===== src/rtl/regfile_writeback_arbiter_if.sv =====
// Result buses between execute/memory/decode and the register file write-back arbiter.
interface regfile_writeback_arbiter_if #(
    parameter int BusWidth = 32
);
    logic                i_Alu_Valid;
    logic [3:0]          i_Alu_Address;
    logic [BusWidth-1:0] i_Alu_Data;
    logic                i_Load_Valid;
    logic [3:0]          i_Load_Address;
    logic [BusWidth-1:0] i_Load_Data;
    logic                o_Load_Ready;
    logic                i_Issue_Load;
    logic [3:0]          i_Issue_Address;
    logic [3:0]          i_Check_Address1;
    logic [3:0]          i_Check_Address2;
    logic                o_Pending1;
    logic                o_Pending2;
    logic                o_Write_Enable;
    logic [3:0]          o_Address_ToWrite;
    logic [BusWidth-1:0] o_Write_Data;
    logic                o_Branch_Valid;
    logic [BusWidth-1:0] o_Branch_Target;

    modport master (
        output i_Alu_Valid, i_Alu_Address, i_Alu_Data,
        output i_Load_Valid, i_Load_Address, i_Load_Data,
        output i_Issue_Load, i_Issue_Address, i_Check_Address1, i_Check_Address2,
        input  o_Load_Ready, o_Pending1, o_Pending2,
        input  o_Write_Enable, o_Address_ToWrite, o_Write_Data,
        input  o_Branch_Valid, o_Branch_Target
    );

    modport slave (
        input  i_Alu_Valid, i_Alu_Address, i_Alu_Data,
        input  i_Load_Valid, i_Load_Address, i_Load_Data,
        input  i_Issue_Load, i_Issue_Address, i_Check_Address1, i_Check_Address2,
        output o_Load_Ready, o_Pending1, o_Pending2,
        output o_Write_Enable, o_Address_ToWrite, o_Write_Data,
        output o_Branch_Valid, o_Branch_Target
    );
endinterface


===== src/rtl/regfile_writeback_arbiter.sv =====
// Merges ALU and buffered load results onto the single register file write port,
// diverting R15 writes to the branch target and tracking outstanding loads.
module regfile_writeback_arbiter #(
    parameter int BusWidth  = 32,
    parameter int FifoDepth = 4
) (
    input  logic                       clk,
    input  logic                       rst_n,
    regfile_writeback_arbiter_if.slave wb
);
    localparam int              PtrW      = $clog2(FifoDepth);
    localparam int              CntW      = PtrW + 1;
    localparam logic [CntW-1:0] FullCount = CntW'(FifoDepth);
    localparam logic [3:0]      PcAddr    = 4'd15;

    logic [3:0]          fifo_addr [FifoDepth];
    logic [BusWidth-1:0] fifo_data [FifoDepth];
    logic [PtrW-1:0]     wr_ptr;
    logic [PtrW-1:0]     rd_ptr;
    logic [CntW-1:0]     count;
    logic [14:0]         pending;
    logic [14:0]         pending_nxt;
    logic                enq;
    logic                deq;
    logic                sel_valid;
    logic [3:0]          sel_addr;
    logic [BusWidth-1:0] sel_data;

    // Ready comes from the registered count only, so a same-cycle dequeue never frees a slot.
    assign wb.o_Load_Ready = (count != FullCount);
    assign enq             = wb.i_Load_Valid && wb.o_Load_Ready;
    assign deq             = !wb.i_Alu_Valid && (count != '0);

    always_comb begin
        sel_valid = wb.i_Alu_Valid || deq;
        sel_addr  = fifo_addr[rd_ptr];
        sel_data  = fifo_data[rd_ptr];
        if (wb.i_Alu_Valid) begin
            sel_addr = wb.i_Alu_Address;
            sel_data = wb.i_Alu_Data;
        end
    end

    // Set is applied after clear so a newer load to the same register keeps its bit.
    always_comb begin
        pending_nxt = pending;
        if (deq && fifo_addr[rd_ptr] != PcAddr) begin
            pending_nxt[fifo_addr[rd_ptr]] = 1'b0;
        end
        if (wb.i_Issue_Load && wb.i_Issue_Address != PcAddr) begin
            pending_nxt[wb.i_Issue_Address] = 1'b1;
        end
    end

    assign wb.o_Pending1 = (wb.i_Check_Address1 != PcAddr) && pending[wb.i_Check_Address1];
    assign wb.o_Pending2 = (wb.i_Check_Address2 != PcAddr) && pending[wb.i_Check_Address2];

    always_ff @(posedge clk) begin
        if (enq) begin
            fifo_addr[wr_ptr] <= wb.i_Load_Address;
            fifo_data[wr_ptr] <= wb.i_Load_Data;
        end
    end

    always_ff @(posedge clk) begin
        if (!rst_n) begin
            wr_ptr               <= '0;
            rd_ptr               <= '0;
            count                <= '0;
            pending              <= '0;
            wb.o_Write_Enable    <= 1'b0;
            wb.o_Address_ToWrite <= '0;
            wb.o_Write_Data      <= '0;
            wb.o_Branch_Valid    <= 1'b0;
            wb.o_Branch_Target   <= '0;
        end else begin
            if (enq) begin
                wr_ptr <= wr_ptr + 1'b1;
            end
            if (deq) begin
                rd_ptr <= rd_ptr + 1'b1;
            end
            case ({enq, deq})
                2'b10:   count <= count + 1'b1;
                2'b01:   count <= count - 1'b1;
                default: count <= count;
            endcase
            pending           <= pending_nxt;
            wb.o_Write_Enable <= 1'b0;
            wb.o_Branch_Valid <= 1'b0;
            if (sel_valid) begin
                if (sel_addr == PcAddr) begin
                    wb.o_Branch_Valid  <= 1'b1;
                    wb.o_Branch_Target <= sel_data;
                end else begin
                    wb.o_Write_Enable    <= 1'b1;
                    wb.o_Address_ToWrite <= sel_addr;
                    wb.o_Write_Data      <= sel_data;
                end
            end
        end
    end
endmodule


===== src/flat_wrapper.sv =====
// flat-port wrapper written by rule: the top's interface ports become plain ports
module regfile_writeback_arbiter_flat 
#(
    parameter int BusWidth  = 32,
    parameter int FifoDepth = 4
)
  (clk, rst_n, wb_i_Alu_Valid, wb_i_Alu_Address, wb_i_Alu_Data, wb_i_Load_Valid, wb_i_Load_Address, wb_i_Load_Data, wb_i_Issue_Load, wb_i_Issue_Address, wb_i_Check_Address1, wb_i_Check_Address2, wb_o_Load_Ready, wb_o_Pending1, wb_o_Pending2, wb_o_Write_Enable, wb_o_Address_ToWrite, wb_o_Write_Data, wb_o_Branch_Valid, wb_o_Branch_Target);
  regfile_writeback_arbiter_if #(.BusWidth(BusWidth)) wb_i ();
  input  logic clk;
  input  logic rst_n;
  input wire logic [$bits(wb_i.i_Alu_Valid)-1:0] wb_i_Alu_Valid;
  input wire logic [$bits(wb_i.i_Alu_Address)-1:0] wb_i_Alu_Address;
  input wire logic [$bits(wb_i.i_Alu_Data)-1:0] wb_i_Alu_Data;
  input wire logic [$bits(wb_i.i_Load_Valid)-1:0] wb_i_Load_Valid;
  input wire logic [$bits(wb_i.i_Load_Address)-1:0] wb_i_Load_Address;
  input wire logic [$bits(wb_i.i_Load_Data)-1:0] wb_i_Load_Data;
  input wire logic [$bits(wb_i.i_Issue_Load)-1:0] wb_i_Issue_Load;
  input wire logic [$bits(wb_i.i_Issue_Address)-1:0] wb_i_Issue_Address;
  input wire logic [$bits(wb_i.i_Check_Address1)-1:0] wb_i_Check_Address1;
  input wire logic [$bits(wb_i.i_Check_Address2)-1:0] wb_i_Check_Address2;
  output wire logic [$bits(wb_i.o_Load_Ready)-1:0] wb_o_Load_Ready;
  output wire logic [$bits(wb_i.o_Pending1)-1:0] wb_o_Pending1;
  output wire logic [$bits(wb_i.o_Pending2)-1:0] wb_o_Pending2;
  output wire logic [$bits(wb_i.o_Write_Enable)-1:0] wb_o_Write_Enable;
  output wire logic [$bits(wb_i.o_Address_ToWrite)-1:0] wb_o_Address_ToWrite;
  output wire logic [$bits(wb_i.o_Write_Data)-1:0] wb_o_Write_Data;
  output wire logic [$bits(wb_i.o_Branch_Valid)-1:0] wb_o_Branch_Valid;
  output wire logic [$bits(wb_i.o_Branch_Target)-1:0] wb_o_Branch_Target;
  assign wb_i.i_Alu_Valid = wb_i_Alu_Valid;
  assign wb_i.i_Alu_Address = wb_i_Alu_Address;
  assign wb_i.i_Alu_Data = wb_i_Alu_Data;
  assign wb_i.i_Load_Valid = wb_i_Load_Valid;
  assign wb_i.i_Load_Address = wb_i_Load_Address;
  assign wb_i.i_Load_Data = wb_i_Load_Data;
  assign wb_i.i_Issue_Load = wb_i_Issue_Load;
  assign wb_i.i_Issue_Address = wb_i_Issue_Address;
  assign wb_i.i_Check_Address1 = wb_i_Check_Address1;
  assign wb_i.i_Check_Address2 = wb_i_Check_Address2;
  assign wb_o_Load_Ready = wb_i.o_Load_Ready;
  assign wb_o_Pending1 = wb_i.o_Pending1;
  assign wb_o_Pending2 = wb_i.o_Pending2;
  assign wb_o_Write_Enable = wb_i.o_Write_Enable;
  assign wb_o_Address_ToWrite = wb_i.o_Address_ToWrite;
  assign wb_o_Write_Data = wb_i.o_Write_Data;
  assign wb_o_Branch_Valid = wb_i.o_Branch_Valid;
  assign wb_o_Branch_Target = wb_i.o_Branch_Target;
  regfile_writeback_arbiter #(.BusWidth(BusWidth), .FifoDepth(FifoDepth)) u_core (.clk(clk), .rst_n(rst_n), .wb(wb_i));
endmodule

===== config.mk =====
export PLATFORM = asap7
export DESIGN_NAME = regfile_writeback_arbiter_flat
export DESIGN_NICKNAME = d
export VERILOG_FILES = /design/src/rtl/regfile_writeback_arbiter_if.sv /design/src/rtl/regfile_writeback_arbiter.sv /design/src/flat_wrapper.sv
export SDC_FILE = /design/constraint.sdc
export NUM_CORES = 1
export LEC_CHECK = 0
export BUFFER_PORTS_ARGS = -buffer_cell BUFx2_ASAP7_75t_R
export CORE_MARGIN = 1.2
export CORE_UTILIZATION = 59
export CORNER = BC
export CTS_CLUSTER_SIZE = 40
export DETAILED_ROUTE_END_ITERATION = 10
export PLACE_DENSITY = 0.82
export SYNTH_ARGS = -nofsm -noshare
export SYNTH_HDL_FRONTEND = slang
export SYNTH_SLANG_ARGS = --single-unit
export TNS_END_PERCENT = 50

===== constraint.sdc =====
# times in ps, capacitances in fF
create_clock -name clk -period 240 [get_ports clk]
set_input_delay 24 -clock clk [delete_from_list [all_inputs] [get_ports clk]]
set_output_delay 24 -clock clk [all_outputs]
set_load 10 [all_outputs]

==> out/summary.txt, run 1 <==
Outcome: finished with violations
Failing checks: setup timing
Synthesized cell area: 168 um2
CP peak stage delay: 59 ps
Critical path endpoint category: register
Clock Root Buffer: BUFx4
Static Leak: 131 nW
Crit-path cells: BUFx24, OA211x2, OR3x1, OA211x2, AND3x1, AO21x2
Vias: 12,900
H-Tree Depth: 1
Multi-input gate area: 83.3 um2
Hold Vio Cnt, Final: 0
Fin. max-slew vios: 0
WP depth: 6
Fraction of layout cells with a size suffix above 1: 0.439
Die Span X: 19.3 um
Max IR drop VDD: 10.6 mV
Yosys cell types: 29
Required time worst endpoint: 306 ps
Final worst-path cycle share: 1.07
Buffers and inverters on the worst path: 1
1st-pass router iterations: 4
Final core area utilization: 0.727
Gpl congestion: 0.560
Core box area: 277 um2
Clk buf depth: 3
Slowest CP cell: DFFHQNx3
Cts bufs inserted: 27
Vias in the first global route: 11,900
Adder-Cell Fraction of Synth Area: 0
Critical path peak fanout: 52
Fmax: 3890 MHz
Highest routed layer: M5
Worst-Margin Slew: 99.6 ps
Global route overflow: 0
NumNets Final: 1,793
Antenna-violating nets left: 0
WHS Path Cells: 6
First-pass GRT wire length: 5.72 mm
Arr. time, crit path: 323 ps
Flip-flop and latch area: 69.4 um2
Setup WS post-layout: -16.9 ps
Fill cells: 1,407
Startpoint types: register
Worst-Skew Late Latency: 73 ps
Warnings, synthesis: 1
Area delta synth->final: 19.9%
Port bufs: 161
Gate Count Post-Synth: 1,376
Clock sinks: 238
Largest family of logic cells by synthesized area: simple AND/OR/NAND/NOR gates
Post-Route Setup TNS: -133 ps
M3 WL: 1.63 mm
TritonCTS clock tree: built
#FFs+latches synth: 238
Place WS: -2.31 ps
Worst slew margin: 0.689
Most frequent cells in the layout: BUFx2 (369), DFFHQNx1 (236), AO21x1 (172)
Hold slack: 3.28 ps
M4 WL: 390 um
Post-synthesis xor/xnor area fraction: 0.00478
Final setup vio count: 19
Hold Path Sink: u_core.count[2]
Wl on M2: 1.44 mm
HPWL Detailed: 2.40 mm
Simple-gate portion of the synthesized area: 0.250
CP dominant cell by count: OA211x2
Initial Util: 0.607
RSZ-0062 raised after global routing: yes
Syn avg cell area: 0.122 um2
DR DRC count: 0
IO Count: 162
Family with the most delay on the worst path: compound AO/OA/AOI/OAI gates
Post-Route WL: 3.61 mm
R2R depth: 6
Avg WL per Cell: 1.96 um
Post-synthesis compound-gate area fraction: 0.240
Clock slew at reported path FFs: 13 ps
Die Footprint: 371 um2
Sequential share of the synthesized area: 0.413
Minimum clock period: 257 ps
Worst reg2reg path endpoint: u_core.wb.o_Write_Data[22]
Hold path startpoint: wb_i_Load_Valid
Largest net degree at the start of global routing: 62
Via/cell ratio: 7.02
Commonest non-fill, non-tap cell in the layout: BUFx2
Detailed router's first-iteration violation count: 326
Post-synth net total: 1,465
Max Cap Viol: 0
Worst hold path class: primary input to register
Critical path class: register to register
# rows: 61
Setup slack, reg-to-reg: -17 ps
Power Density: 29,800 nW/um2
Chip height: 19.3 um
Antenna fix cells: 0
Setup skew after layout: 5.81 ps
Global Route Usage Sum: 0.115
where the power goes:
group / leakage [nW] / switching, W / internal, W / total (W)
registers: 37.5 / 0.000309 / 0.00223 / 0.00254
logic: 88.1 / 0.00116 / 0.00119 / 0.00234
clock network: 4.89 / 0.000518 / 0.000597 / 0.00112
total: 131 / 0.00198 / 0.00402 / 0.00600
kinds of logic (layout without fill, tap and decap cells):
kind of cell | count (synthesis) | after routing
flip-flops | 238 | 238
buffers and inverters | 263 | 607
AND/OR/NAND/NOR | 473 | 474
XOR/XNOR | 5 | 5
AO/OA/AOI/OAI | 397 | 397
what timing repair did:
| action | in CTS | in global routing |
|---|---|---|
| gates resized for setup | 8 | 0 |
| endpoints found under the setup margin | 19 | 21 |
| pin swaps | 26 | 1 |
| gates cloned | 1 | 0 |
| setup buffers | 5 | 1 |
| endpoints found under the hold margin | 227 | 2 |
| hold buffers | 195 | 1 |
worst register-to-register path, delay by kind of cell, from the launching register on:
kind / cells / stage delay (ps)
AO/OA/AOI/OAI: 3 / 124
AND/OR/NAND/NOR: 2 / 40
buffers and inverters: 1 / 27
flip-flops: 1 / 59
cell usage after synthesis:
cell type | n | area (um2)
OA21x2 | 33 | 3.37
OR3x1 | 42 | 3.67
AO22x2 | 1 | 0.146
AND3x1 | 88 | 7.70
AND5x1 | 1 | 0.117
BUFx6f | 2 | 0.292
XNOR2x2 | 5 | 0.802
AOI21x1 | 14 | 1.63
AOI211x1 | 4 | 0.700
OR2x2 | 2 | 0.175
AOI22x1 | 3 | 0.437
INVx2 | 1 | 0.0583
BUFx2 | 84 | 6.12
DFFHQNx1 | 238 | 69.4
NOR2x1 | 151 | 13.2
OAI21x1 | 3 | 0.350
AO21x1 | 172 | 15.0
AND2x2 | 85 | 7.44
INVx3 | 1 | 0.0729
AND2x4 | 4 | 0.583
INVx1 | 159 | 6.95
AO21x2 | 57 | 5.82
OA211x2 | 110 | 12.8
AND4x1 | 5 | 0.510
BUFx12f | 3 | 0.787
OR4x1 | 4 | 0.408
NAND2x2 | 2 | 0.292
NAND2x1 | 89 | 7.79
BUFx3 | 13 | 1.14
final cells by class:
cell class | count | share of cell area
inverters | 161 | 0.0352
clock inverters | 1 | 0.000362
well taps | 122 | 0.0177
multi-input cells | 876 | 0.414
repair buffers | 400 | 0.158
clock buffers | 45 | 0.0298
flip-flops and latches | 238 | 0.345
registers in the layout, indices dropped and copies added, names as in the netlist, named ones only:
| name | flops |
|---|---|
| u_core.wb.o_Address_ToWrite | 4 |
| u_core.wb.o_Write_Data | 32 |
| u_core.wr_ptr | 2 |
| u_core.count | 3 |
| u_core.fifo_data | 128 |
| u_core.wb.o_Branch_Valid | 1 |
| u_core.wb.o_Write_Enable | 1 |
| u_core.fifo_addr | 16 |
| u_core.wb.o_Branch_Target | 32 |
| u_core.rd_ptr | 2 |
| u_core.pending | 15 |
routing by layer:
metal,global-route usage,up-vias
M6,0,0
M3,0.225,785
M5,0.0309,0
M1,-,5203
M4,0.0215,133
M2,0.287,6816
M7,0,-
per-stage QoR:
stage | cells | power (W) | cell area (um2)
global placement | 1594 | 0.00471 | 180
global route | 1843 | 0.00617 | 201
finish | 1843 | 0.00600 | 201
detailed placement | 1594 | 0.00474 | 180
CTS | 1841 | 0.00598 | 201
floorplan | 1376 | 0.00442 | 168
worst max path at each step:
stage | to | slack (ps) | startpoint
4_1_cts | wb_o_Pending1 | -6 | u_core.pending[5]
3_5_place_dp | u_core.wb.o_Branch_Target[16] | -2 | register
3_3_place_gp | u_core.wb.o_Branch_Target[11] | 0.1 | register
6_report | u_core.wb.o_Write_Data[22] | -17 | register
5_1_grt | wb_o_Pending1 | -13 | u_core.pending[7]
2_1_floorplan | u_core.wb.o_Write_Data[22] | 28 | register
Note: power is estimated with default switching activity, not from simulation.
==> inputs of run 2 (changes only) <==
- PLACE_DENSITY: 0.82 -> 0.92
==> out/summary.txt, run 2 (same netlist as run 1, synthesis figures left out) <==
Worst-Skew Late Latency: 75 ps
Clock slew at reported path FFs: 13 ps
WHS Path Cells: 3
Critical path peak fanout: 3
H-Tree Depth: 1
HPWL Detailed: 2.50 mm
Top reg by flops: u_core.fifo_data
Core box area: 277 um2
NetSw: 0.00204 W
Commonest non-fill, non-tap cell in the layout: BUFx2
Antenna-violating nets left: 0
Startpoint types: register
Global Route Usage Sum: 0.122
Place WS: 8.29 ps
NumNets Final: 1,806
Max Cap Viol: 0
Setup WS post-layout: -7.26 ps
TritonCTS clock tree: built
Antenna fix cells: 0
Power Density: 30,300 nW/um2
Comb pwr share: 0.381
Die Footprint: 371 um2
Flip-flop and latch area: 69.4 um2
RSZ-0062 raised after global routing: yes
Global route overflow: 0
Switch share: 0.332
Minimum clock period: 247 ps
Highest routed layer: M7
Largest regs: u_core.fifo_data: 128 flops, u_core.wb.o_Branch_Target: 32 flops, u_core.wb.o_Write_Data: 32 flops
Fill cells: 1,215
Cts bufs inserted: 27
1st-pass router iterations: 4
Fraction of layout cells with a size suffix above 1: 0.444
Static Leak: 132 nW
Wl on M2: 1.36 mm
Failing checks: setup timing
Worst hold path class: primary input to register
Post-Route Setup TNS: -14.1 ps
Fin. max-slew vios: 0
M4 WL: 476 um
Setup skew after layout: 5.75 ps
Vias: 13,400
Via/cell ratio: 7.18
Most frequent cells in the layout: BUFx2 (368), DFFHQNx1 (237), AO21x1 (172)
Clock Root Buffer: BUFx4
Max IR drop VDD: 11.7 mV
# rows: 61
Worst slew margin: 0.743
Max reg flops: 128
Gpl congestion: 0.568
Critical path endpoint category: primary output
Hold path startpoint: rst_n
Chip height: 19.3 um
R2R depth: 8
Arr. time, crit path: 223 ps
Setup slack, reg-to-reg: 3 ps
Design Power: 0.00616 W
Multi-input gate area: 83.1 um2
Hold Vio Cnt, Final: 0
Clk buf depth: 3
Critical path class: register to primary output
Die Span X: 19.3 um
Worst-Margin Slew: 82.2 ps
Final worst-path cycle share: 1.03
Vias in the first global route: 12,400
DR DRC count: 0
M3 WL: 1.80 mm
Fmax: 4040 MHz
Hold Path Sink: u_core.wb.o_Write_Data[1]
Required time worst endpoint: 216 ps
Post-Route WL: 3.83 mm
Port bufs: 161
Largest net degree at the start of global routing: 49
Clock sinks: 238
Outcome: finished with violations
Area delta synth->final: 20.9%
Detailed router's first-iteration violation count: 377
Avg WL per Cell: 2.06 um
IO Count: 162
Final setup vio count: 2
First-pass GRT wire length: 5.99 mm
Worst reg2reg path endpoint: u_core.wb.o_Write_Data[8]
Clk network pwr share: 0.205
Final core area utilization: 0.733
Internal power: 0.00411 W
Initial Util: 0.607
Part of the power in registers: 0.414
run 2: changes by cell type in the layout (fill, tap and decap cells not counted), sizes merged:
cell,before,now
INV,162,164
NAND2,92,91
BUF,445,461
run 2: metrics by stage:
| step | hold WS (ps) | std cells | cell area (um2) |
|---|---|---|---|
| 6_report | 2.03 | 1860 | 203 |
| 5_1_grt | 0.236 | 1860 | 203 |
| 4_1_cts | 0.500 | 1859 | 203 |
| 3_5_place_dp | 43.4 | 1605 | 181 |
| 3_3_place_gp | 43.2 | 1605 | 181 |
| 2_1_floorplan | 27.6 | 1376 | 168 |
run 2: layout make-up:
class | count | area share
Clock buffer | 47 | 0.0339
Inverter | 161 | 0.0349
Sequential cell | 238 | 0.342
Multi-Input combinational cell | 875 | 0.410
Clock inverter | 3 | 0.00108
Timing Repair Buffer | 414 | 0.161
Tap cell | 122 | 0.0175
run 2: routing by layer:
| layer | global-route usage | vias to the layer above |
|---|---|---|
| M1 | - | 5232 |
| M2 | 0.282 | 6934 |
| M3 | 0.246 | 1019 |
| M4 | 0.0272 | 171 |
| M5 | 0.0371 | 2 |
| M6 | 0.000501 | 2 |
| M7 | 0.000613 | - |
run 2: worst max path at each step:
| stage | from | to | slack [ps] | cells after the start |
|---|---|---|---|---|
| global placement | register | u_core.wb.o_Branch_Target[20] | 12 | 8 |
| detailed placement | register | u_core.wb.o_Branch_Target[2] | 8 | 8 |
| finish | u_core.pending[5] | wb_o_Pending2 | -7 | 6 |
| CTS | u_core.pending[5] | wb_o_Pending1 | -6 | 6 |
| global route | u_core.pending[5] | wb_o_Pending1 | -14 | 6 |
| floorplan | register | u_core.wb.o_Write_Data[22] | 28 | 10 |
run 2: critical path: stages (launching register included):
cell,delay [ps]
DFFHQNx1,49
NAND2x1,8
OA211x2,27
OR3x1,19
AND3x1,11
AO21x1,17
BUFx6f,17
run 2: what timing repair did:
item | CTS | global route
endpoints found under the setup margin | 2 | 2
hold buffers | 198 | 1
pin swaps | 18 | 0
cloned | 0 | 0
gates resized for setup | 6 | 0
setup buffers | 6 | 0
endpoints found under the hold margin | 226 | 1
run 2: power by group through the flow:
stage	Sequential (W)	Combinational, W	Clock [W]
final	0.00255	0.00235	0.00126
after global routing	0.00257	0.00243	0.00131
after floorplan	0.00256	0.00187	0
after detailed placement	0.00259	0.00214	0
after CTS	0.00254	0.00231	0.00126
after global placement	0.00258	0.00211	0
==> inputs of run 3 (changes only) <==
- REMOVE_ABC_BUFFERS: default -> 1
- clock period: 240 -> 260 ps (I/O delays scaled with it)
==> out/summary.txt, run 3 (same netlist as run 1, synthesis figures left out) <==
Area delta synth->final: 20.1%
Core box area: 277 um2
Avg WL per Cell: 2.04 um
Worst-Skew Late Latency: 74 ps
Fin. max-slew vios: 0
Static Leak: 131 nW
Final worst-path cycle share: 0.961
WHS Path Cells: 5
Cts bufs inserted: 27
Gpl congestion: 0.535
Clk buf depth: 3
Largest regs: u_core.fifo_data: 128 flops, u_core.wb.o_Branch_Target: 32 flops, u_core.wb.o_Write_Data: 32 flops
Die Footprint: 371 um2
Worst hold path class: primary input to register
Initial Util: 0.607
Required time worst endpoint: 234 ps
Top reg by flops: u_core.fifo_data
Crit-path cells: NAND2x1, OA211x2, OR3x1, AND3x1, AO21x1, BUFx6f
Via/cell ratio: 7.17
M3 WL: 1.92 mm
Worst-Margin Slew: 94.1 ps
Placed inst area: 180 um2
Max IR drop VDD: 8.17 mV
Minimum clock period: 250 ps
HPWL Detailed: 2.37 mm
Fill cells: 1,198
Final Instance Area: 202 um2
Max reg flops: 128
M3 usage: 0.262
H-Tree Depth: 1
DR DRC count: 0
Fmax: 4000 MHz
Final setup vio count: 0
Critical path class: register to primary output
Clock slew at reported path FFs: 13 ps
GRT busiest layer: M2
Critical path endpoint category: primary output
Worst slew margin: 0.706
GR Layer Usage M2: 0.265
CP peak stage delay: 46 ps
Power Density: 27,600 nW/um2
Commonest non-fill, non-tap cell in the layout: BUFx2
First-pass GRT wire length: 5.98 mm
Outcome: completed
Hold Vio Cnt, Final: 0
Clock Root Buffer: BUFx4
Die Span X: 19.3 um
Critical path peak fanout: 3
Clock sinks: 238
Antenna-violating nets left: 0
Buffers and inverters on the worst path: 1
Chip height: 19.3 um
Family with the most delay on the worst path: flip-flops
GR Layer Usage M4: 0.0316
# rows: 61
Hold slack: 3.75 ps
Setup skew after layout: 5.66 ps
Wl on M2: 1.24 mm
M4 WL: 484 um
Port bufs: 161
R2R depth: 8
Global Route Usage Sum: 0.121
Startpoint types: register
Largest net degree at the start of global routing: 59
Fraction of layout cells with a size suffix above 1: 0.441
RSZ-0062 raised after global routing: no
Vias in the first global route: 12,600
Arr. time, crit path: 224 ps
Vias: 13,300
Slowest CP cell: DFFHQNx1
WP depth: 6
1st-pass router iterations: 4
NumNets Final: 1,800
Post-Route WL: 3.78 mm
TritonCTS clock tree: built
IO Count: 162
Max Cap Viol: 0
Detailed router's first-iteration violation count: 316
Global route overflow: 0
Most frequent cells in the layout: BUFx2 (373), DFFHQNx1 (237), AO21x1 (172)
Antenna fix cells: 0
run 3: cell types whose count changed in the layout (fill, tap and decap cells not counted), sizes merged:
cell,delta
INV,-1
BUF,-7
run 3: stage by stage:
step / util / power, W / instances / setup TNS [ps] / setup slack, ps
finish: 0.729 / 0.00556 / 1852 / 0 / 10.1
global route: 0.729 / 0.00571 / 1852 / 0 / 0.979
CTS: 0.725 / 0.00551 / 1841 / 0 / 0.416
detailed placement: 0.650 / 0.00434 / 1598 / 0 / 12.8
global placement: 0.650 / 0.00431 / 1598 / 0 / 15.1
floorplan: - / 0.00412 / 1274 / -42973 / -410
run 3: cell type report:
| cell class | instances | area, um2 | share of cell area |
|---|---|---|---|
| multi-input combinational | 875 | 83.1 | 0.412 |
| sequential | 238 | 69.4 | 0.344 |
| tap | 122 | 3.56 | 0.0176 |
| clock inverter | 2 | 0.146 | 0.000723 |
| clock buffer | 46 | 6.30 | 0.0312 |
| timing repair buffer | 408 | 31.9 | 0.158 |
| inverter | 161 | 7.09 | 0.0352 |
run 3: what timing repair did:
action                                  4_1_cts  5_1_grt
endpoints found under the setup margin        1        2
hold buffers                                194        5
setup buffers                                 1        6
hold endpoints to repair                    222        6
resized for setup                             0        6
run 3: metal layers:
| metal | up-vias | share of wire |
|---|---|---|
| M7 | - | 0 |
| M6 | 0 | 0 |
| M5 | 0 | 0.035 |
| M4 | 141 | 0.13 |
| M3 | 957 | 0.51 |
| M2 | 6967 | 0.33 |
| M1 | 5218 | - |
run 3: where the power goes:
part / switching (W) / leakage [nW] / internal, W
Sequential: 0.000292 / 37.4 / 0.00206
Clock: 0.000490 / 5.26 / 0.000592
Combinational: 0.00107 / 87.9 / 0.00106
Total: 0.00185 / 131 / 0.00372
run 3: final timing paths:
kind | slack, ps | from | endpoint
hold / removal | 4 | wb_i_Alu_Address[2] | u_core.wb.o_Address_ToWrite[2]
setup reg to reg | 12 | register | u_core.wb.o_Write_Data[25]
hold reg to reg | 48 | u_core.wb.o_Address_ToWrite[3] | u_core.wb.o_Address_ToWrite[3]
setup / recovery | 10 | u_core.pending[1] | wb_o_Pending2
run 3: worst min-delay path, cell delays in order:
cell	delay [ps]
BUFx2	11
AND2x2	14
AO21x1	13
AND4x1	12
AO21x1	12
